This design was run with modified .lib files in place of the original ASAP7 PDK's. Gate delays, capacitances and power were changed (see the excerpt below), so these are not the results of the original ASAP7. The PDK's .lef, .gds and wire RC files are unchanged.

`config.mk`:
```
export PLATFORM = asap7
export DESIGN_NAME = rexnor_rr_sched
export DESIGN_NICKNAME = d
export VERILOG_FILES = /design/src/rtl/rexnor_rr_sched.sv
export SDC_FILE = /design/constraint.sdc
export NUM_CORES = 1
export LEC_CHECK = 0
export BUFFER_PORTS_ARGS = -buffer_cell BUFx4_ASAP7_75t_R
export CELL_PAD_IN_SITES_DETAIL_PLACEMENT = 1
export CELL_PAD_IN_SITES_GLOBAL_PLACEMENT = 1
export CORE_ASPECT_RATIO = 2
export CORE_MARGIN = 1
export CORE_UTILIZATION = 23
export CORNER = WC
export CTS_BUF_LIST = BUFx8_ASAP7_75t_R
export CTS_CLUSTER_SIZE = 25
export DETAILED_ROUTE_END_ITERATION = 16
export PLACE_DENSITY = 0.55
export SETUP_SLACK_MARGIN = 2.0
export SYNTH_ARGS = -nofsm -noshare
export SYNTH_HDL_FRONTEND = slang
export SYNTH_SLANG_ARGS = --single-unit
export WC_NLDM_LIB_FILES = /design/modified/asap7sc7p5t_AO_RVT_SS_nldm_211120.lib /design/modified/asap7sc7p5t_INVBUF_RVT_SS_nldm_220122.lib /design/modified/asap7sc7p5t_OA_RVT_SS_nldm_211120.lib /design/modified/asap7sc7p5t_SIMPLE_RVT_SS_nldm_211120.lib /design/modified/asap7sc7p5t_SEQ_RVT_SS_nldm_220123.lib
```
`constraint.sdc`:
```
# times in ps, capacitances in fF
create_clock -name clk -period 1310 [get_ports clk]
set_clock_uncertainty 20 [all_clocks]
set_input_delay 196.5 -clock clk [delete_from_list [all_inputs] [get_ports clk]]
set_output_delay 196.5 -clock clk [all_outputs]
set_load 2 [all_outputs]
```
`src/rtl/rexnor_rr_sched.sv`:
```
// ---------------------------------------------------------------------------
// rexnor_rr_sched
//   Round-robin scheduler sharing one WIDTH-bit reduction-XNOR unit among
//   NREQ requesters. One word is granted per cycle. The result goes into a
//   single registered, back-pressurable response slot, tagged with the
//   requester index. A saturating counter tracks results whose XNOR is 0.
//
// Ports
//   clk        : rising-edge clock
//   rst_n      : asynchronous active-low reset
//   req_valid  : [NREQ]        per-requester word pending
//   req_data   : [NREQ*WIDTH]  word i in bits [i*WIDTH +: WIDTH]
//   req_ready  : [NREQ]        one-hot (or zero) accept strobe
//   rsp_valid  : response slot holds a result
//   rsp_ready  : consumer takes the response
//   rsp_id     : [IDW]   requester the result belongs to
//   rsp_xnor   : ~^ of the granted word
//   rsp_data   : [WIDTH] copy of the granted word
//   zero_cnt   : [CNTW]  saturating count of accepted words with xnor == 0
//   busy       : response pending or any request pending
// ---------------------------------------------------------------------------
module rexnor_rr_sched #(
   parameter int NREQ  = 4,
   parameter int WIDTH = 8,
   parameter int IDW   = 2,
   parameter int CNTW  = 16
) (
   input  logic                    clk,
   input  logic                    rst_n,
   input  logic [NREQ-1:0]         req_valid,
   input  logic [NREQ*WIDTH-1:0]   req_data,
   output logic [NREQ-1:0]         req_ready,
   output logic                    rsp_valid,
   input  logic                    rsp_ready,
   output logic [IDW-1:0]          rsp_id,
   output logic                    rsp_xnor,
   output logic [WIDTH-1:0]        rsp_data,
   output logic [CNTW-1:0]         zero_cnt,
   output logic                    busy
);

   // Shared parity-complement unit.
   function automatic logic xnor_reduce(input logic [WIDTH-1:0] d);
      return ~^d;
   endfunction

   logic [IDW-1:0]   ptr_r;
   logic             rsp_valid_r;
   logic [IDW-1:0]   rsp_id_r;
   logic             rsp_xnor_r;
   logic [WIDTH-1:0] rsp_data_r;
   logic [CNTW-1:0]  zero_cnt_r;

   logic [NREQ-1:0]  win_s;
   logic [IDW-1:0]   gnt_s;
   logic             found_s;
   logic [IDW:0]     idx_s;
   logic [WIDTH-1:0] gnt_data_s;
   logic             gnt_xnor_s;
   logic             can_load_s;
   logic             accept_s;
   logic [IDW-1:0]   ptr_next_s;

   // Rotating priority search: start at ptr, walk upward with wrap, first valid wins.
   always_comb begin
      win_s   = '0;
      gnt_s   = '0;
      found_s = 1'b0;
      idx_s   = '0;
      for (int k = 0; k < NREQ; k++) begin
         idx_s = {1'b0, ptr_r} + (IDW+1)'(k);
         // ptr is always < NREQ, so a single subtraction completes the wrap.
         if (idx_s >= (IDW+1)'(NREQ)) begin
            idx_s = idx_s - (IDW+1)'(NREQ);
         end else begin
            idx_s = idx_s;
         end
         if (!found_s && req_valid[idx_s[IDW-1:0]]) begin
            found_s                  = 1'b1;
            gnt_s                    = idx_s[IDW-1:0];
            win_s[idx_s[IDW-1:0]]    = 1'b1;
         end else begin
            found_s = found_s;
         end
      end
   end

   // Select the granted word for the shared XNOR unit.
   always_comb begin
      gnt_data_s = '0;
      for (int k = 0; k < NREQ; k++) begin
         if (gnt_s == IDW'(k)) begin
            gnt_data_s = req_data[k*WIDTH +: WIDTH];
         end else begin
            gnt_data_s = gnt_data_s;
         end
      end
   end

   // Handshake qualification and next round-robin pointer.
   always_comb begin
      gnt_xnor_s = xnor_reduce(gnt_data_s);
      can_load_s = ~rsp_valid_r | rsp_ready;
      // req_ready is held low while reset is asserted.
      accept_s   = found_s & can_load_s & rst_n;
      req_ready  = accept_s ? win_s : '0;
      if (gnt_s == IDW'(NREQ-1)) begin
         ptr_next_s = '0;
      end else begin
         ptr_next_s = gnt_s + IDW'(1);
      end
   end

   // Response slot, round-robin pointer and saturating zero-parity counter.
   always_ff @(posedge clk or negedge rst_n) begin
      if (!rst_n) begin
         ptr_r       <= '0;
         rsp_valid_r <= 1'b0;
         rsp_id_r    <= '0;
         rsp_xnor_r  <= 1'b0;
         rsp_data_r  <= '0;
         zero_cnt_r  <= '0;
      end else if (accept_s) begin
         // Accept overwrites the slot even if it is being consumed this cycle.
         ptr_r       <= ptr_next_s;
         rsp_valid_r <= 1'b1;
         rsp_id_r    <= gnt_s;
         rsp_xnor_r  <= gnt_xnor_s;
         rsp_data_r  <= gnt_data_s;
         if (!gnt_xnor_s && (zero_cnt_r != {CNTW{1'b1}})) begin
            zero_cnt_r <= zero_cnt_r + CNTW'(1);
         end else begin
            zero_cnt_r <= zero_cnt_r;
         end
      end else if (rsp_ready) begin
         // Consumed with nothing new: drop valid, keep the other fields.
         rsp_valid_r <= 1'b0;
      end else begin
         rsp_valid_r <= rsp_valid_r;
      end
   end

   // Registered response outputs; busy is a plain status OR.
   always_comb begin
      rsp_valid = rsp_valid_r;
      rsp_id    = rsp_id_r;
      rsp_xnor  = rsp_xnor_r;
      rsp_data  = rsp_data_r;
      zero_cnt  = zero_cnt_r;
      busy      = rsp_valid_r | (|req_valid);
   end

endmodule

```
`asap7_excerpts/config.mk`:
```
# Some lines of asap7/config.mk
# A value set with ?= is a default, which the design's own settings replace.
export DONT_USE_CELLS          = *x1p*_ASAP7* *xp*_ASAP7*
export DONT_USE_CELLS          += SDF* ICG*
export MIN_ROUTING_LAYER       ?= M2
export MIN_CLK_ROUTING_LAYER   ?= M4
export MAX_ROUTING_LAYER       ?= M7
```
`asap7_excerpts/tech.lef`:
```
# Some lines of asap7/lef/asap7_tech_1x_201209.lef
LAYER M1
  TYPE ROUTING ;
  DIRECTION VERTICAL ;
  PITCH 0.036 ;
  WIDTH 0.018 ;
END M1
LAYER M2
  TYPE ROUTING ;
  DIRECTION HORIZONTAL ;
  WIDTH 0.018 ;
  PITCH 0.045 0.036 ;
END M2
LAYER M3
  TYPE ROUTING ;
  DIRECTION VERTICAL ;
  PITCH 0.036 ;
  WIDTH 0.018 ;
END M3
LAYER M4
  TYPE ROUTING ;
  DIRECTION HORIZONTAL ;
  PITCH 0.048 ;
  WIDTH 0.024 ;
END M4
LAYER M5
  TYPE ROUTING ;
  DIRECTION VERTICAL ;
  PITCH 0.048 ;
  WIDTH 0.024 ;
END M5
LAYER M6
  TYPE ROUTING ;
  DIRECTION HORIZONTAL ;
  PITCH 0.064 ;
  WIDTH 0.032 ;
END M6
LAYER M7
  TYPE ROUTING ;
  DIRECTION VERTICAL ;
  PITCH 0.064 ;
  WIDTH 0.032 ;
  TYPE ROUTING ;
  DIRECTION VERTICAL ;
END M7
# Some lines of asap7/lef/asap7sc7p5t_28_R_1x_220121a.lef
SITE asap7sc7p5t
  CLASS CORE ;
  SIZE 0.054 BY 0.270 ;
END asap7sc7p5t
```
`asap7_excerpts/setRC.tcl`:
```
# Some lines of asap7/setRC.tcl
# Resistance in kohm and capacitance in fF, per um of wire. Final timing uses extracted values instead.
set_layer_rc -layer M2 -resistance 4.62311E-02 -capacitance 1.84542E-01
set_layer_rc -layer M3 -resistance 3.63251E-02 -capacitance 1.53955E-01
set_layer_rc -layer M4 -resistance 2.03083E-02 -capacitance 1.89434E-01
set_layer_rc -layer M5 -resistance 1.93005E-02 -capacitance 1.71593E-01
set_layer_rc -layer M6 -resistance 1.18619E-02 -capacitance 1.76146E-01
set_layer_rc -layer M7 -resistance 1.25311E-02 -capacitance 1.47030E-01
set_wire_rc -signal -resistance 3.23151E-02 -capacitance 1.73323E-01
set_wire_rc -clock -resistance 5.13971E-02 -capacitance 1.44549E-01
```
`asap7_excerpts/modified/cells.lib`:
```
/* modified .lib (not the original values) */
/* An excerpt, not the whole library; the values are the modified ones that the flow read. Cells:
   for some kinds of gate, the type with the most instances after synthesis of the first run. It
   also covers part of the worst setup path after layout of the first run. Some of that path's arcs
   have their delay table, with only the index points near the path's slews and loads. Where several
   tables fit an arc's edges, the slowest sets its delay; tables that set no delay on this path are
   left out. Further tables are examples, with their first few index points only. All files have the
   units and conditions of the first. Other cells, attributes and tables are omitted. */
/* /design/modified/asap7sc7p5t_AO_RVT_SS_nldm_211120.lib (modified) */
library (asap7sc7p5t_AO_RVT_SS_nldm_211120) {
  delay_model : table_lookup;
  capacitive_load_unit (1,ff);
  leakage_power_unit : "1pW";
  time_unit : "1ps";
  voltage_unit : "1V";
  input_threshold_pct_fall : 50;
  input_threshold_pct_rise : 50;
  nom_voltage : 0.63;
  output_threshold_pct_fall : 50;
  output_threshold_pct_rise : 50;
  slew_lower_threshold_pct_fall : 10;
  slew_lower_threshold_pct_rise : 10;
  slew_upper_threshold_pct_fall : 90;
  slew_upper_threshold_pct_rise : 90;
  lu_table_template (delay_template_7x7_x1) {
    variable_1 : input_net_transition;
    variable_2 : total_output_net_capacitance;
  }
  cell (AO21x1_ASAP7_75t_R) {
    area : 0.08748;
    leakage_power () {
      value : 3462.39;
    }
    pin (Y) {
      direction : output;
      function : "(A1 * A2) + (B)";
    }
    pin (A1) {
      direction : input;
      capacitance : 0.545376;
    }
    pin (A2) {
      direction : input;
      capacitance : 0.559947;
    }
    pin (B) {
      direction : input;
      capacitance : 0.560889;
    }
  }
  cell (AOI221x1_ASAP7_75t_R) {
    area : 0.20412;
    pin (Y) {
      direction : output;
      function : "(!A1 * !B1 * !C) + (!A1 * !B2 * !C) + (!A2 * !B1 * !C) + (!A2 * !B2 * !C)";
      timing () {
        related_pin : "A2";
        timing_sense : negative_unate;
        timing_type : combinational;
        when : "(A1 * B1 * !B2 * !C)";
        cell_rise (delay_template_7x7_x1) {
          index_1 ("40, 80");
          index_2 ("1.44, 2.88, 5.76");
          values ( \
            "63.959, 88.3877, 137.002", \
            "74.1322, 100.996, 150.06" \
          );
        }
      }
    }
    pin (A1) {
      direction : input;
      capacitance : 0.870136;
    }
    pin (A2) {
      direction : input;
      capacitance : 0.822272;
    }
    pin (B1) {
      direction : input;
      capacitance : 0.871462;
    }
    pin (B2) {
      direction : input;
      capacitance : 0.829167;
    }
    pin (C) {
      direction : input;
      capacitance : 0.865618;
    }
  }
}
/* /design/modified/asap7sc7p5t_INVBUF_RVT_SS_nldm_220122.lib (modified) */
library (asap7sc7p5t_INVBUF_RVT_SS_nldm_211120) {
  lu_table_template (delay_template_7x7_x1) {
    variable_1 : input_net_transition;
    variable_2 : total_output_net_capacitance;
  }
  cell (BUFx2_ASAP7_75t_R) {
    area : 0.0729;
    leakage_power () {
      value : 4507.3;
    }
    pin (Y) {
      direction : output;
      function : "A";
      timing () {
        related_pin : "A";
        timing_sense : positive_unate;
        timing_type : combinational;
        cell_rise (delay_template_7x7_x1) {
          index_1 ("5, 10, 20");
          index_2 ("1.44, 2.88");
          values ( \
            "22.6986, 27.6255", \
            "24.4629, 29.4118", \
            "27.8042, 32.7085" \
          );
        }
      }
    }
    pin (A) {
      direction : input;
      capacitance : 0.460915;
    }
  }
  cell (INVx1_ASAP7_75t_R) {
    area : 0.04374;
    leakage_power () {
      value : 1400.17;
    }
    pin (Y) {
      direction : output;
      function : "!A";
    }
    pin (A) {
      direction : input;
      capacitance : 0.491951;
    }
  }
  cell (INVx2_ASAP7_75t_R) {
    area : 0.05832;
    pin (Y) {
      direction : output;
      function : "!A";
      timing () {
        related_pin : "A";
        timing_sense : negative_unate;
        timing_type : combinational;
        cell_fall (delay_template_7x7_x1) {
          index_1 ("40, 80, 160");
          index_2 ("1.44, 2.88");
          values ( \
            "30.0736, 40.1854", \
            "40.5972, 54.9664", \
            "54.6322, 74.4269" \
          );
        }
      }
    }
    pin (A) {
      direction : input;
      capacitance : 0.942956;
    }
  }
}
/* /design/modified/asap7sc7p5t_OA_RVT_SS_nldm_211120.lib (modified) */
library (asap7sc7p5t_OA_RVT_SS_nldm_211120) {
  lu_table_template (delay_template_7x7_x1) {
    variable_1 : input_net_transition;
    variable_2 : total_output_net_capacitance;
  }
  power_lut_template (power_template_7x7_x1) {
    variable_1 : input_transition_time;
    variable_2 : total_output_net_capacitance;
  }
  cell (OA211x2_ASAP7_75t_R) {
    area : 0.11664;
    leakage_power () {
      value : 4422.1;
    }
    pin (Y) {
      direction : output;
      function : "(A1 * B * C) + (A2 * B * C)";
      internal_power () {
        related_pin : "C";
        when : "(!A1 * A2 * B)";
        rise_power (power_template_7x7_x1) {
          index_1 ("5, 10");
          index_2 ("1.44, 2.88, 5.76");
          values ( \
            "0.14853, 0.152422, 0.157957", \
            "0.147832, 0.151735, 0.157321" \
          );
        }
      }
    }
    pin (A1) {
      direction : input;
      capacitance : 0.438942;
    }
    pin (A2) {
      direction : input;
      capacitance : 0.466961;
    }
    pin (B) {
      direction : input;
      capacitance : 0.353994;
    }
    pin (C) {
      direction : input;
      capacitance : 0.363901;
    }
  }
  cell (OA31x2_ASAP7_75t_R) {
    area : 0.2187;
    pin (Y) {
      direction : output;
      function : "(A1 * B1) + (A2 * B1) + (A3 * B1)";
      timing () {
        related_pin : "B1";
        timing_sense : positive_unate;
        timing_type : combinational;
        when : "(A1 * !A2 * !A3)";
        cell_rise (delay_template_7x7_x1) {
          index_1 ("20, 40");
          index_2 ("1.44, 2.88");
          values ( \
            "65.3157, 74.7443", \
            "73.1335, 82.5207" \
          );
        }
      }
    }
    pin (A1) {
      direction : input;
      capacitance : 0.796516;
    }
    pin (A2) {
      direction : input;
      capacitance : 0.800647;
    }
    pin (A3) {
      direction : input;
      capacitance : 0.973967;
    }
    pin (B1) {
      direction : input;
      capacitance : 0.452173;
    }
  }
}
/* /design/modified/asap7sc7p5t_SIMPLE_RVT_SS_nldm_211120.lib (modified) */
library (asap7sc7p5t_SIMPLE_RVT_SS_nldm_211120) {
  lu_table_template (delay_template_7x7_x1) {
    variable_1 : input_net_transition;
    variable_2 : total_output_net_capacitance;
  }
  power_lut_template (power_template_7x7_x1) {
    variable_1 : input_transition_time;
    variable_2 : total_output_net_capacitance;
  }
  cell (AND2x2_ASAP7_75t_R) {
    area : 0.08748;
    leakage_power () {
      value : 2958.58;
    }
    pin (Y) {
      direction : output;
      function : "(A * B)";
    }
    pin (A) {
      direction : input;
      capacitance : 0.353522;
    }
    pin (B) {
      direction : input;
      capacitance : 0.387407;
    }
  }
  cell (AND4x1_ASAP7_75t_R) {
    area : 0.10206;
    pin (Y) {
      direction : output;
      function : "(A * B * C * D)";
      timing () {
        related_pin : "B";
        timing_sense : positive_unate;
        timing_type : combinational;
        cell_rise (delay_template_7x7_x1) {
          index_1 ("160, 320");
          index_2 ("0.72, 1.44, 2.88");
          values ( \
            "67.3879, 73.9318, 84.8966", \
            "85.6825, 92.7199, 104.001" \
          );
        }
      }
    }
    pin (A) {
      direction : input;
      capacitance : 0.436918;
    }
    pin (B) {
      direction : input;
      capacitance : 0.403643;
    }
    pin (C) {
      direction : input;
      capacitance : 0.400774;
    }
    pin (D) {
      direction : input;
      capacitance : 0.41592;
    }
  }
  cell (NAND2x1_ASAP7_75t_R) {
    area : 0.08748;
    leakage_power () {
      value : 1631.84;
    }
    pin (Y) {
      direction : output;
      function : "(!A) + (!B)";
      timing () {
        related_pin : "A";
        timing_sense : negative_unate;
        timing_type : combinational;
        cell_rise (delay_template_7x7_x1) {
          index_1 ("5, 10, 20");
          index_2 ("0.72, 1.44");
          values ( \
            "19.0212, 25.0526", \
            "21.1105, 27.1937", \
            "25.606, 31.6522" \
          );
        }
      }
    }
    pin (A) {
      direction : input;
      capacitance : 0.989642;
    }
    pin (B) {
      direction : input;
      capacitance : 0.989155;
    }
  }
  cell (NOR2x1_ASAP7_75t_R) {
    area : 0.08748;
    leakage_power () {
      value : 2732.11;
    }
    pin (Y) {
      direction : output;
      function : "(!A * !B)";
      timing () {
        related_pin : "A";
        timing_sense : negative_unate;
        timing_type : combinational;
        cell_rise (delay_template_7x7_x1) {
          index_1 ("5, 10, 20");
          index_2 ("0.72, 1.44");
          values ( \
            "23.0088, 30.6814", \
            "25.7017, 33.4313", \
            "30.3636, 38.151" \
          );
        }
      }
    }
    pin (A) {
      direction : input;
      capacitance : 0.855587;
    }
    pin (B) {
      direction : input;
      capacitance : 0.869645;
    }
  }
  cell (OR3x1_ASAP7_75t_R) {
    area : 0.08748;
    leakage_power () {
      value : 2499.62;
    }
    pin (Y) {
      direction : output;
      function : "(A) + (B) + (C)";
      timing () {
        related_pin : "A";
        timing_sense : positive_unate;
        timing_type : combinational;
        cell_rise (delay_template_7x7_x1) {
          index_1 ("5, 10");
          index_2 ("0.72, 1.44, 2.88");
          values ( \
            "22.1384, 27.7469, 38.4938", \
            "24.1454, 29.7814, 40.579" \
          );
        }
      }
    }
    pin (A) {
      direction : input;
      capacitance : 0.571146;
    }
    pin (B) {
      direction : input;
      capacitance : 0.531339;
    }
    pin (C) {
      direction : input;
      capacitance : 0.531881;
    }
  }
  cell (TIEHIx1_ASAP7_75t_R) {
    area : 0.04374;
    leakage_power () {
      value : 1.92977;
    }
    pin (H) {
      direction : output;
      function : "1";
    }
  }
  cell (XNOR2x1_ASAP7_75t_R) {
    area : 0.17496;
    leakage_power () {
      value : 4885.74;
    }
    pin (Y) {
      direction : output;
      function : "(A * B) + (!A * !B)";
      timing () {
        related_pin : "B";
        timing_sense : positive_unate;
        timing_type : combinational;
        when : "A";
        cell_rise (delay_template_7x7_x1) {
          index_1 ("20, 40");
          index_2 ("0.72, 1.44, 2.88");
          values ( \
            "46.284, 51.0206, 59.1791", \
            "53.3135, 57.9985, 66.1989" \
          );
        }
      }
      internal_power () {
        related_pin : "B";
        when : "!A";
        rise_power (power_template_7x7_x1) {
          index_1 ("5, 10, 20");
          index_2 ("0.72, 1.44, 2.88");
          values ( \
            "0.320085, 0.321235, 0.322176", \
            "0.316499, 0.317603, 0.319698", \
            "0.312956, 0.314661, 0.316849" \
          );
        }
      }
    }
    pin (A) {
      direction : input;
      capacitance : 1.07269;
    }
    pin (B) {
      direction : input;
      capacitance : 1.07948;
    }
  }
}
/* /design/modified/asap7sc7p5t_SEQ_RVT_SS_nldm_220123.lib (modified) */
library (asap7sc7p5t_SEQ_RVT_SS_nldm_220123) {
  lu_table_template (delay_template_7x7) {
    variable_1 : input_net_transition;
    variable_2 : total_output_net_capacitance;
  }
  power_lut_template (passive_power_template_7x1) {
    variable_1 : input_transition_time;
  }
  cell (DFFASRHQNx1_ASAP7_75t_R) {
    area : 0.37908;
    leakage_power () {
      value : 6807.46;
    }
    pin (QN) {
      direction : output;
      function : "IQN";
      timing () {
        related_pin : "CLK";
        timing_sense : non_unate;
        timing_type : rising_edge;
        cell_rise (delay_template_7x7) {
          index_1 ("20, 40");
          index_2 ("2.88, 5.76, 11.52");
          values ( \
            "145.699, 177.385, 232.47", \
            "155.524, 187.221, 242.394" \
          );
        }
      }
    }
    pin (CLK) {
      direction : input;
      capacitance : 0.447001;
      internal_power () {
        when : "(!D * !RESETN * !SETN * !QN)";
        rise_power (passive_power_template_7x1) {
          index_1 ("5, 10");
          values ( \
            "0.2059, 0.204375" \
          );
        }
      }
    }
    pin (D) {
      direction : input;
      capacitance : 0.543645;
    }
    pin (RESETN) {
      direction : input;
      capacitance : 0.725146;
    }
    pin (SETN) {
      direction : input;
      capacitance : 1.0572;
    }
    ff (IQN,IQNN) {
      clear : "!SETN";
      clocked_on : "CLK";
      next_state : "!D";
      preset : "!RESETN";
    }
  }
}
```
Results with the modified .lib:
### Cells and area after synthesis of the first run, for the excerpt's cell types

Cells by type
* INVx1: count 38, total area 1.662 µm²
* DFFASRHQNx1: count 30, total area 11.372 µm²
* XNOR2x1: count 19, total area 3.324 µm²
* OA211x2: count 17, total area 1.983 µm²
* AND2x2: count 12, total area 1.050 µm²
* NOR2x1: count 11, total area 0.962 µm²
* AO21x1: count 10, total area 0.875 µm²
* BUFx2: count 8, total area 0.583 µm²
* OA31x2: count 7, total area 1.531 µm²
* AND4x1: count 6, total area 0.612 µm²
* OR3x1: count 6, total area 0.525 µm²
* NAND2x1: count 4, total area 0.350 µm²
* INVx2: count 2, total area 0.117 µm²
* AOI221x1: count 1, total area 0.204 µm²
* TIEHIx1: count 1, total area 0.044 µm²
* types not in the excerpt (17): count 55, total area 7.421 µm²
* total: count 227, total area 32.615 µm²

### Slew, load and delay along the final worst setup path of the first run

Loads are pin plus wire capacitance. Wire resistance can move a delay away from a plain table lookup.

* path type: reg2reg
* clock arrival at the launching flip-flop: 60.7 ps

Arc by arc
* DFFASRHQNx1: arc CLK to QN, edges rise to rise, input wire delay 0.0 ps, slew at the input 20.4 ps, fanout 6, load 5.70 fF, arc delay 176.1 ps
* INVx2: arc A to Y, edges rise to fall, input wire delay 1.0 ps, slew at the input 145.8 ps, fanout 4, load 2.62 fF, arc delay 67.4 ps
* AO21x1: arc A1 to Y, edges fall to fall, input wire delay 0.3 ps, slew at the input 77.2 ps, fanout 2, load 1.45 fF, arc delay 94.5 ps
* AOI221x1: arc A2 to Y, edges fall to rise, input wire delay 0.1 ps, slew at the input 42.7 ps, fanout 6, load 5.06 fF, arc delay 125.8 ps
* AO211x2: arc C to Y, edges rise to rise, input wire delay 0.3 ps, slew at the input 230.6 ps, fanout 1, load 0.70 fF, arc delay 143.0 ps
* OA31x2: arc B1 to Y, edges rise to rise, input wire delay 0.1 ps, slew at the input 38.3 ps, fanout 2, load 1.41 fF, arc delay 72.3 ps
* XNOR2x2: arc B to Y, edges rise to fall, input wire delay 0.1 ps, slew at the input 31.3 ps, fanout 1, load 1.15 fF, arc delay 84.5 ps
* XNOR2x1: arc B to Y, edges fall to fall, input wire delay 0.1 ps, slew at the input 25.0 ps, fanout 1, load 1.24 fF, arc delay 51.6 ps
* XNOR2x1: arc A to Y, edges fall to rise, input wire delay 0.1 ps, slew at the input 32.1 ps, fanout 16, load 11.21 fF, arc delay 130.1 ps
* AND4x1: arc B to Y, edges rise to rise, input wire delay 2.4 ps, slew at the input 255.2 ps, fanout 1, load 1.20 fF, arc delay 82.8 ps
* XNOR2x1: arc B to Y, edges rise to rise, input wire delay 0.1 ps, slew at the input 33.3 ps, fanout 1, load 0.76 fF, arc delay 51.2 ps

* arrival: 1144.6 ps
* data required time: 1297.4 ps
* setup slack: 152.8 ps

Results with the modified .lib:
==> impl_metrics.py, run 1 <==
metrics = {
    "synth": {
        "synthesis.area_um2": 32.6,
        "ys_types": 32,
        "ys_seq_elements": 30,
        "async_reset_ff_share_pct": 100,
        "yosys_warnings": 1,
        "ys_seq_area_share_pct": 34.9,
        "avgSynthCellArea_um2": 0.144,
        "synth_cells": 227,
        "synth_ff_type": "DFFASRHQNx1",
    },
    "floorplanning": {
        "dieArea_um2": 196,
        "die_w_um": 10.4,
        "num_io_pins": 72,
        "dieHeight_um": 18.8,
        "initial_core_util_pct": 23.3,
        "coreArea_um2": 140,
        "rows": 62,
    },
    "final_layout": {
        "fin_cells": 447,
        "drive_gt1_share_pct": 46.1,
        "n_antenna_cell": 0,
        "nNetsFinal": 361,
        "area_delta_synth_final_pct": 36.6,
    },
    "sta": {
        "hold_viol_final": 0,
        "rsz0062_at_grt": "false",
        "setup-tns-final_ps": 0,
        "maxSlewViolCount": 0,
        "slew-limit-headroom_pct": 20.2,
        "finalCritPeriodShare_pct": 88.3,
        "timing.fmax_mhz": 864,
        "worst-slew-pin-transition_ps": 255,
        "setup_viol": 0,
        "fin_crit_ps": 1157,
    },
    "clock_tree": {
        "numCtsBuffers": 5,
        "tritoncts": "done",
        "postCtsHoldBufs": 0,
        "clk_pin_slew_ps": 20,
        "clkLatencyLatePin_ps": 62,
        "cts.sinks": 30,
        "cts_setup_buffers": 0,
        "cts_root_buf": "BUFx8",
        "htree_levels": 2,
        "clk_path_buf_depth": 2,
        "cts_resized": 0,
    },
    "hold_path": {
        "hp-start": "rsp_id[0]$_DFFE_PN0P_",
        "whs_endpoint": "rsp_id[0]$_DFFE_PN0P_",
        "min_path_type": "reg2reg",
        "hold_depth": 1,
    },
    "global_route": {
        "gr-usage-m4_pct": 2.23,
        "grt-ovfl-total": 0,
        "grt_max_degree": 32,
        "grt_pass1_wl_um": 1220,
        "grt.total_usage_pct": 4.84,
        "grt_pass1_vias": 2340,
        "grtUsagem2_pct": 10.9,
        "m3_usage_pct": 9.29,
        "grt.busiest_layer": "M2",
    },
    "drt": {
        "drtIter0Drc": 51,
        "firstDrtPassIters": 4,
        "vias": 2288,
        "wl_per_cell_um": 1.69,
        "drt_wl_total_um": 756,
        "via_per_inst": 5.12,
        "drc_errors": 0,
        "postRouteAntennaNets": 0,
    },
    "setup_path": {
        "reg2reg_from": "ptr_r[1]$_DFFE_PN0P_",
        "cp_common_cell": "XNOR2x1",
        "startpoint_type": "flip-flop",
        "crit_slowest_cell": "DFFASRHQNx1",
        "worstPathRequired_ps": 1297,
        "r2r-end": "zero_cnt[14]$_DFFE_PN0P_",
        "crit_path_cell_trace": "INVx2, AO21x1, AOI221x1, AO211x2, OA31x2, XNOR2x2, XNOR2x1, XNOR2x1, AND4x1, XNOR2x1",
        "path_class": "reg2reg",
        "max_stage_delay_ps": 176,
        "arrival_ps": 1145,
        "rrSetupSlack_ps": 153,
        "end_kind": "flip-flop",
        "cp_max_fo": 16,
        "cp_num_buf_inv": 1,
        "r2r_cells": 10,
        "critPathTopFamily": "compound AO/OA/AOI/OAI gates",
    },
    "pwr": {
        "p_leak_nw": 930,
        "powerDensity_nw_per_um2": 2690,
        "power_mw": 0.120,
        "irDropWorstVdd_mv": 1.15,
    },
    "placed_design": {
        "gp_congestion": 0.523,
        "dp.cells": 439,
        "port_buffers": 71,
        "dp_hpwl_um": 595,
    },
    "run_status": {
        "run_status": "finished clean",
    },
    "flow_run": {
        "cap_viol_max_count": 0,
    },
}
final cells by class:
class	count	area, um^2
Clock buffer	5	0.875
Clock inverter	3	0.233
Fill cell	816	95.6
Inverter	40	1.78
Multi-Input combinational cell	140	17.8
Sequential cell	30	11.4
Tap cell	124	3.62
Tie cell	30	1.31
Timing Repair Buffer	75	7.60
logic make-up after synthesis:
group / count (synthesis) / share of synthesized area [%]
other: 1 / 0.134
flip-flops: 30 / 34.9
AO/OA/AOI/OAI: 59 / 25.7
XOR/XNOR: 23 / 12.2
buffers and inverters: 56 / 10.5
AND/OR/NAND/NOR: 58 / 16.5
routing by layer:
layer / wire [um] / share of wire, % / up-vias
M2: 304 / 40 / 1260
M3: 364 / 48 / 112
M4: 63 / 8.3 / 33
M1: - / - / 883
M5: 23 / 3.0 / 0
M6: 0 / 0 / 0
M7: 0 / 0 / -
per-stage QoR:
stage	hold slack, ps	cell area (um^2)	setup slack, ps	util (%)
after global placement	104	43.4	156	31.0
after global routing	111	44.5	98.9	31.8
after floorplan	98.4	33.9	354	-
final	104	44.5	153	31.8
after CTS	104	44.5	139	31.8
after detailed placement	104	43.4	140	31.0
where the power goes:
| group | switching [mW] | leakage [nW] | total, mW | internal, mW |
|---|---|---|---|---|
| Sequential | 0.00291 | 143 | 0.0267 | 0.0237 |
| Clock | 0.00870 | 46.4 | 0.0211 | 0.0124 |
| Combinational | 0.0347 | 741 | 0.0720 | 0.0365 |
| Total | 0.0463 | 930 | 0.120 | 0.0726 |
synthesized netlist by cell type, types with 2 or more instances:
cell type	n	area (um^2)
AND3x1	11	0.962
OR2x2	2	0.175
XNOR2x2	4	0.642
AO21x1	10	0.875
OA31x2	7	1.53
AND2x2	12	1.05
NOR2x1	11	0.962
AO21x2	2	0.204
NAND2x2	2	0.292
BUFx2	8	0.583
OR4x1	2	0.204
INVx2	2	0.117
OR3x1	6	0.525
AND4x1	6	0.612
DFFASRHQNx1	30	11.4
OAI21x1	3	0.350
NAND2x1	4	0.350
BUFx6f	6	0.875
AO211x2	9	2.10
OA21x2	7	0.714
INVx1	38	1.66
XNOR2x1	19	3.32
OA211x2	17	1.98
registers in the layout (all words and copies together), names as in the netlist:
name / cells
rsp_xnor: 1
rsp_valid: 1
ptr_r: 2
zero_cnt: 16
rsp_data: 8
rsp_id: 2
cell usage in the layout (no fill, tap or decap), types with 2 or more instances in the layout:
master / count
BUFx4: 71
INVx1: 38
DFFASRHQNx1: 30
TIEHIx1: 30
XNOR2x1: 19
OA211x2: 17
AND2x2: 12
AND3x1: 11
NOR2x1: 11
AO21x1: 10
AO211x2: 9
OA21x2: 7
OA31x2: 7
OR3x1: 6
AND4x1: 6
BUFx8: 5
NAND2x1: 4
XNOR2x2: 4
BUFx3: 4
INVx2: 3
OAI21x1: 3
AO21x2: 2
NAND2x2: 2
OR4x1: 2
OR2x2: 2
how the worst max path moves through the flow:
stage | startpoint | to | slack (ps) | cells after the start
2_1_floorplan | req_valid[1] | zero_cnt[1]$_DFFE_PN0P_ | 354 | 13
3_3_place_gp | req_valid[0] | zero_cnt[3]$_DFFE_PN0P_ | 156 | 12
3_5_place_dp | ptr_r[1]$_DFFE_PN0P_ | zero_cnt[14]$_DFFE_PN0P_ | 140 | 10
4_1_cts | ptr_r[1]$_DFFE_PN0P_ | zero_cnt[14]$_DFFE_PN0P_ | 139 | 10
5_1_grt | ptr_r[1]$_DFFE_PN0P_ | zero_cnt[5]$_DFFE_PN0P_ | 99 | 10
6_report | ptr_r[1]$_DFFE_PN0P_ | zero_cnt[14]$_DFFE_PN0P_ | 153 | 10
(Power assumes the default switching activity.)
==> run 2, diff against run 1 <==
RECOVER_POWER = 100   (was default)
Results with the modified .lib:
==> run 2 against run 1 <==
Via count grew 1.1%. Highest routed layer unchanged. Critical path depth grew 1. Clock-buffer cell count is the same. Worst setup slack lost 27 ps. Critical endpoint unchanged.
==> impl_metrics.py, run 2 (synthesis results as in run 1) <==
metrics = {
    "clock_tree": {
        "cts.sinks": 30,
        "clk_path_buf_depth": 2,
        "postCtsHoldBufs": 0,
        "clk_pin_slew_ps": 20,
        "clkLatencyLatePin_ps": 62,
        "tritoncts": "done",
        "cts_resized": 0,
        "cts_setup_buffers": 0,
        "numCtsBuffers": 5,
        "cts_root_buf": "BUFx8",
        "htree_levels": 2,
    },
    "final_layout": {
        "n_antenna_cell": 0,
        "nNetsFinal": 361,
        "final_common_cell": "BUFx4",
        "drive_gt1_share_pct": 45.5,
        "multi_input_area_um2": 17.7,
        "regArea_um2": 11.4,
        "final_cell_mix": "70 x BUFx4, 39 x INVx1, 30 x DFFASRHQNx1, 30 x TIEHIx1, 19 x XNOR2x1",
        "fin_area_um2": 44.4,
        "largest_reg_flops": 16,
        "fin_util_pct": 31.7,
        "area_delta_synth_final_pct": 36.1,
        "fillers": 816,
    },
    "setup_path": {
        "max_stage_delay_ps": 162,
        "crit_path_cell_trace": "INVx1, AO21x1, AOI221x1, BUFx2, AO211x2, OA31x2, XNOR2x2, XNOR2x1, XNOR2x1, AND4x1, XNOR2x1",
        "arrival_ps": 1172,
        "startpoint_type": "flip-flop",
        "cp_max_fo": 16,
        "path_class": "reg2reg",
        "end_kind": "flip-flop",
        "critPathTopFamily": "compound AO/OA/AOI/OAI gates",
        "crit_slowest_cell": "DFFASRHQNx1",
        "cp_common_cell": "XNOR2x1",
        "cp_num_buf_inv": 2,
        "worstPathRequired_ps": 1297,
    },
    "floorplanning": {
        "coreArea_um2": 140,
        "initial_core_util_pct": 23.3,
        "dieArea_um2": 196,
        "dieHeight_um": 18.8,
        "die_w_um": 10.4,
        "num_io_pins": 72,
        "rows": 62,
    },
    "sta": {
        "setup-tns-final_ps": 0,
        "maxSlewViolCount": 0,
        "worst-slew-pin-transition_ps": 255,
        "fin_crit_ps": 1185,
        "rsz0062_at_grt": "false",
        "finalCritPeriodShare_pct": 90.4,
        "timing.fmax_mhz": 844,
        "slew-limit-headroom_pct": 20.2,
        "hold_viol_final": 0,
        "setup_viol": 0,
    },
    "placed_design": {
        "placed_cell_area_um2": 43.4,
        "gp_congestion": 0.523,
        "port_buffers": 71,
        "dp_hpwl_um": 595,
    },
    "global_route": {
        "grt_pass1_vias": 2340,
        "grt_pass1_wl_um": 1220,
        "grt_max_degree": 32,
        "grt-ovfl-total": 0,
        "grt.total_usage_pct": 4.84,
    },
    "drt": {
        "vias": 2313,
        "via_per_inst": 5.17,
        "drtIter0Drc": 51,
        "postRouteAntennaNets": 0,
        "firstDrtPassIters": 4,
        "drc_errors": 0,
        "wl_per_cell_um": 1.70,
        "drt_wl_total_um": 760,
    },
    "pwr": {
        "p_leak_nw": 924,
        "powerDensity_nw_per_um2": 2690,
        "irDropWorstVdd_mv": 1.15,
    },
    "run_status": {
        "run_status": "finished clean",
    },
    "hold_path": {
        "min_path_type": "reg2reg",
    },
    "flow_run": {
        "cap_viol_max_count": 0,
    },
}
## run 2: final cells by class
class / count / share of cell area [%]
Multi-Input combinational cell: 140 / 39.9
Sequential cell: 30 / 25.6
Tie cell: 30 / 2.96
Clock inverter: 3 / 0.525
Tap cell: 124 / 8.14
Clock buffer: 5 / 1.97
Inverter: 40 / 3.97
Timing Repair Buffer: 75 / 16.9
## run 2: routing by layer
layer	vias to the layer above	routed length, um	global-route usage [%]
M5	0	23	1.37
M4	33	67	2.23
M3	123	363	9.29
M1	883	-	-
M6	0	0	0
M7	-	0	0
M2	1274	305	10.9
## run 2: stage by stage
| stage | setup WS, ps | hold WS [ps] | cells | power [mW] |
|---|---|---|---|---|
| finish | 125 | 103 | 447 | 0.119 |
| detailed placement | 140 | 104 | 439 | 0.100 |
| global route | 74.2 | 111 | 447 | 0.125 |
| floorplan | 354 | 98.4 | 256 | 0.0928 |
| global placement | 156 | 104 | 439 | 0.0994 |
| CTS | 139 | 104 | 447 | 0.121 |
## run 2: final timing paths
kind                                            start                       end  slack, ps  cells after the start
worst max-delay path             ptr_r[1]$_DFFE_PN0P_  zero_cnt[14]$_DFFE_PN0P_        125                     11
worst min-delay path            rsp_id[0]$_DFFE_PN0P_     rsp_id[0]$_DFFE_PN0P_        103                      1
worst max register to register   ptr_r[1]$_DFFE_PN0P_  zero_cnt[14]$_DFFE_PN0P_        125                     11
worst min register to register  rsp_id[0]$_DFFE_PN0P_     rsp_id[0]$_DFFE_PN0P_        103                      1
max in group asynchronous                       rst_n     rsp_valid$_DFFE_PN0P_       1092                      1
min in group asynchronous                       rst_n   zero_cnt[7]$_DFFE_PN0P_        130                      1
## run 2: where the power goes
| part | internal, mW | switching (mW) |
|---|---|---|
| sequential | 0.0237 | 0.00272 |
| clock | 0.0124 | 0.00876 |
| combinational | 0.0362 | 0.0348 |
==> run 3, diff against run 2 <==
RECOVER_POWER = 50   (was 100)
Results with the modified .lib:
==> run 3 against run 2 <==
Via count shrank 1.1%. Highest routed layer unchanged. Fmax grew 2.4%. Clock-buffer cell count is the same. Global-route usage is the same. Largest power group unchanged. Power grew 0.33%. Worst setup slack gained 27 ps. Cell count is the same. Utilization grew 0.083 points.
==> impl_metrics.py, run 3 (synthesis results as in run 1) <==
metrics = {
    "final_layout": {
        "final_common_cell": "BUFx4",
        "drive_gt1_share_pct": 46.1,
        "n_antenna_cell": 0,
        "regArea_um2": 11.4,
        "fillers": 815,
        "multi_input_area_um2": 17.8,
        "nNetsFinal": 361,
        "area_delta_synth_final_pct": 36.5,
        "largest_reg_flops": 16,
        "final_cell_mix": "70 x BUFx4, 38 x INVx1, 30 x DFFASRHQNx1, 30 x TIEHIx1, 19 x XNOR2x1",
    },
    "floorplanning": {
        "rows": 62,
        "die_w_um": 10.4,
        "initial_core_util_pct": 23.3,
        "dieArea_um2": 196,
        "num_io_pins": 72,
        "coreArea_um2": 140,
        "dieHeight_um": 18.8,
    },
    "drt": {
        "vias": 2288,
        "drtIter0Drc": 51,
        "drt_wl_total_um": 756,
        "via_per_inst": 5.12,
        "postRouteAntennaNets": 0,
        "wl_per_cell_um": 1.69,
        "drc_errors": 0,
        "firstDrtPassIters": 4,
    },
    "setup_path": {
        "end_kind": "flip-flop",
        "crit_slowest_cell": "DFFASRHQNx1",
        "worstPathRequired_ps": 1297,
        "arrival_ps": 1145,
        "startpoint_type": "flip-flop",
        "cp_common_cell": "XNOR2x1",
        "max_stage_delay_ps": 176,
        "crit_path_cell_trace": "INVx2, AO21x1, AOI221x1, AO211x2, OA31x2, XNOR2x2, XNOR2x1, XNOR2x1, AND4x1, XNOR2x1",
        "cp_max_fo": 16,
        "rrSetupSlack_ps": 153,
        "r2r_cells": 10,
        "r2r-end": "zero_cnt[14]$_DFFE_PN0P_",
        "reg2reg_from": "ptr_r[1]$_DFFE_PN0P_",
        "path_class": "reg2reg",
    },
    "placed_design": {
        "gp_congestion": 0.523,
        "port_buffers": 71,
        "dp_hpwl_um": 595,
    },
    "global_route": {
        "grt-ovfl-total": 0,
        "grt_pass1_wl_um": 1220,
        "grt_pass1_vias": 2340,
        "grt.total_usage_pct": 4.84,
        "grt_max_degree": 32,
    },
    "clock_tree": {
        "postCtsHoldBufs": 0,
        "tritoncts": "done",
        "cts_root_buf": "BUFx8",
        "cts_resized": 0,
        "clk_pin_slew_ps": 20,
        "cts.sinks": 30,
        "cts_setup_buffers": 0,
        "clkLatencyLatePin_ps": 62,
        "numCtsBuffers": 5,
        "clk_path_buf_depth": 2,
        "htree_levels": 2,
    },
    "sta": {
        "rsz0062_at_grt": "false",
        "worst-slew-pin-transition_ps": 255,
        "holdWs_ps": 104,
        "maxSlewViolCount": 0,
        "setup_viol": 0,
        "hold_viol_final": 0,
        "setup-tns-final_ps": 0,
        "finalCritPeriodShare_pct": 88.3,
        "slew-limit-headroom_pct": 20.2,
        "timing.fmax_mhz": 864,
        "fin_crit_ps": 1157,
    },
    "pwr": {
        "p_seq_share_pct": 22.3,
        "powerDensity_nw_per_um2": 2690,
        "p_leak_nw": 929,
        "intPower_mw": 0.0726,
        "switching_share_pct": 38.7,
        "irDropWorstVdd_mv": 1.15,
        "p_clk_share_pct": 17.6,
        "power_mw": 0.120,
        "p_comb_share_pct": 60.1,
        "switching_power_mw": 0.0463,
    },
    "hold_path": {
        "hp-start": "rsp_id[0]$_DFFE_PN0P_",
        "whs_endpoint": "rsp_id[0]$_DFFE_PN0P_",
        "min_path_type": "reg2reg",
        "hold_depth": 1,
    },
    "run_status": {
        "run_status": "finished clean",
    },
    "flow_run": {
        "cap_viol_max_count": 0,
    },
}
run 3: cell types whose count changed in the layout (fill, tap and decap cells not counted):
cell	previous run	this run
INVx2	2	3
NAND2x1	5	4
BUFx2	4	1
BUFx3	1	4
NAND2x2	1	2
INVx1	39	38
run 3: final cells by class:
| cell class | instances | area share [%] |
|---|---|---|
| clock buffers | 5 | 1.97 |
| inverters | 40 | 4.00 |
| well taps | 124 | 8.12 |
| multi-input cells | 140 | 39.9 |
| flip-flops and latches | 30 | 25.5 |
| repair buffers | 75 | 17.0 |
| clock inverters | 3 | 0.524 |
| tie cells | 30 | 2.95 |
run 3: worst max-delay path: cells and delay by family, from the launching register on:
| family | cells | cell delay [ps] |
|---|---|---|
| and+or+nand+nor | 1 | 83 |
| DFF | 1 | 176 |
| AOI/OAI and AO/OA | 4 | 436 |
| buffers and inverters | 1 | 67 |
| xor gates and xnor gates | 4 | 318 |
run 3: layer usage:
| metal | global-route usage [%] | wire [um] | vias to the layer above |
|---|---|---|---|
| M1 | - | - | 883 |
| M2 | 10.9 | 304 | 1260 |
| M3 | 9.29 | 364 | 112 |
| M4 | 2.23 | 63 | 33 |
| M5 | 1.37 | 23 | 0 |
| M6 | 0 | 0 | 0 |
| M7 | 0 | 0 | - |
run 3: worst max-delay path by stage:
stage	startpoint	to	slack [ps]
2_1_floorplan	req_valid[1]	zero_cnt[1]$_DFFE_PN0P_	354
3_3_place_gp	req_valid[0]	zero_cnt[3]$_DFFE_PN0P_	156
3_5_place_dp	ptr_r[1]$_DFFE_PN0P_	zero_cnt[14]$_DFFE_PN0P_	140
4_1_cts	ptr_r[1]$_DFFE_PN0P_	zero_cnt[14]$_DFFE_PN0P_	139
5_1_grt	ptr_r[1]$_DFFE_PN0P_	zero_cnt[5]$_DFFE_PN0P_	99
6_report	ptr_r[1]$_DFFE_PN0P_	zero_cnt[14]$_DFFE_PN0P_	153
run 3: through the flow:
stage | cell area, um^2 | instances | util [%] | setup slack [ps]
finish | 44.5 | 447 | 31.8 | 153
floorplan | 33.9 | 256 | - | 354
CTS | 44.5 | 447 | 31.8 | 139
detailed placement | 43.4 | 439 | 31.0 | 140
global placement | 43.4 | 439 | 31.0 | 156
global route | 44.5 | 447 | 31.8 | 98.9
run 3: power by group through the flow:
stage | combinational [mW] | sequential [mW] | clock [mW]
4_1_cts | 0.0731 | 0.0268 | 0.0215
5_1_grt | 0.0761 | 0.0271 | 0.0223
6_report | 0.0720 | 0.0267 | 0.0211
2_1_floorplan | 0.0661 | 0.0266 | 0
3_5_place_dp | 0.0730 | 0.0272 | 0
3_3_place_gp | 0.0723 | 0.0271 | 0
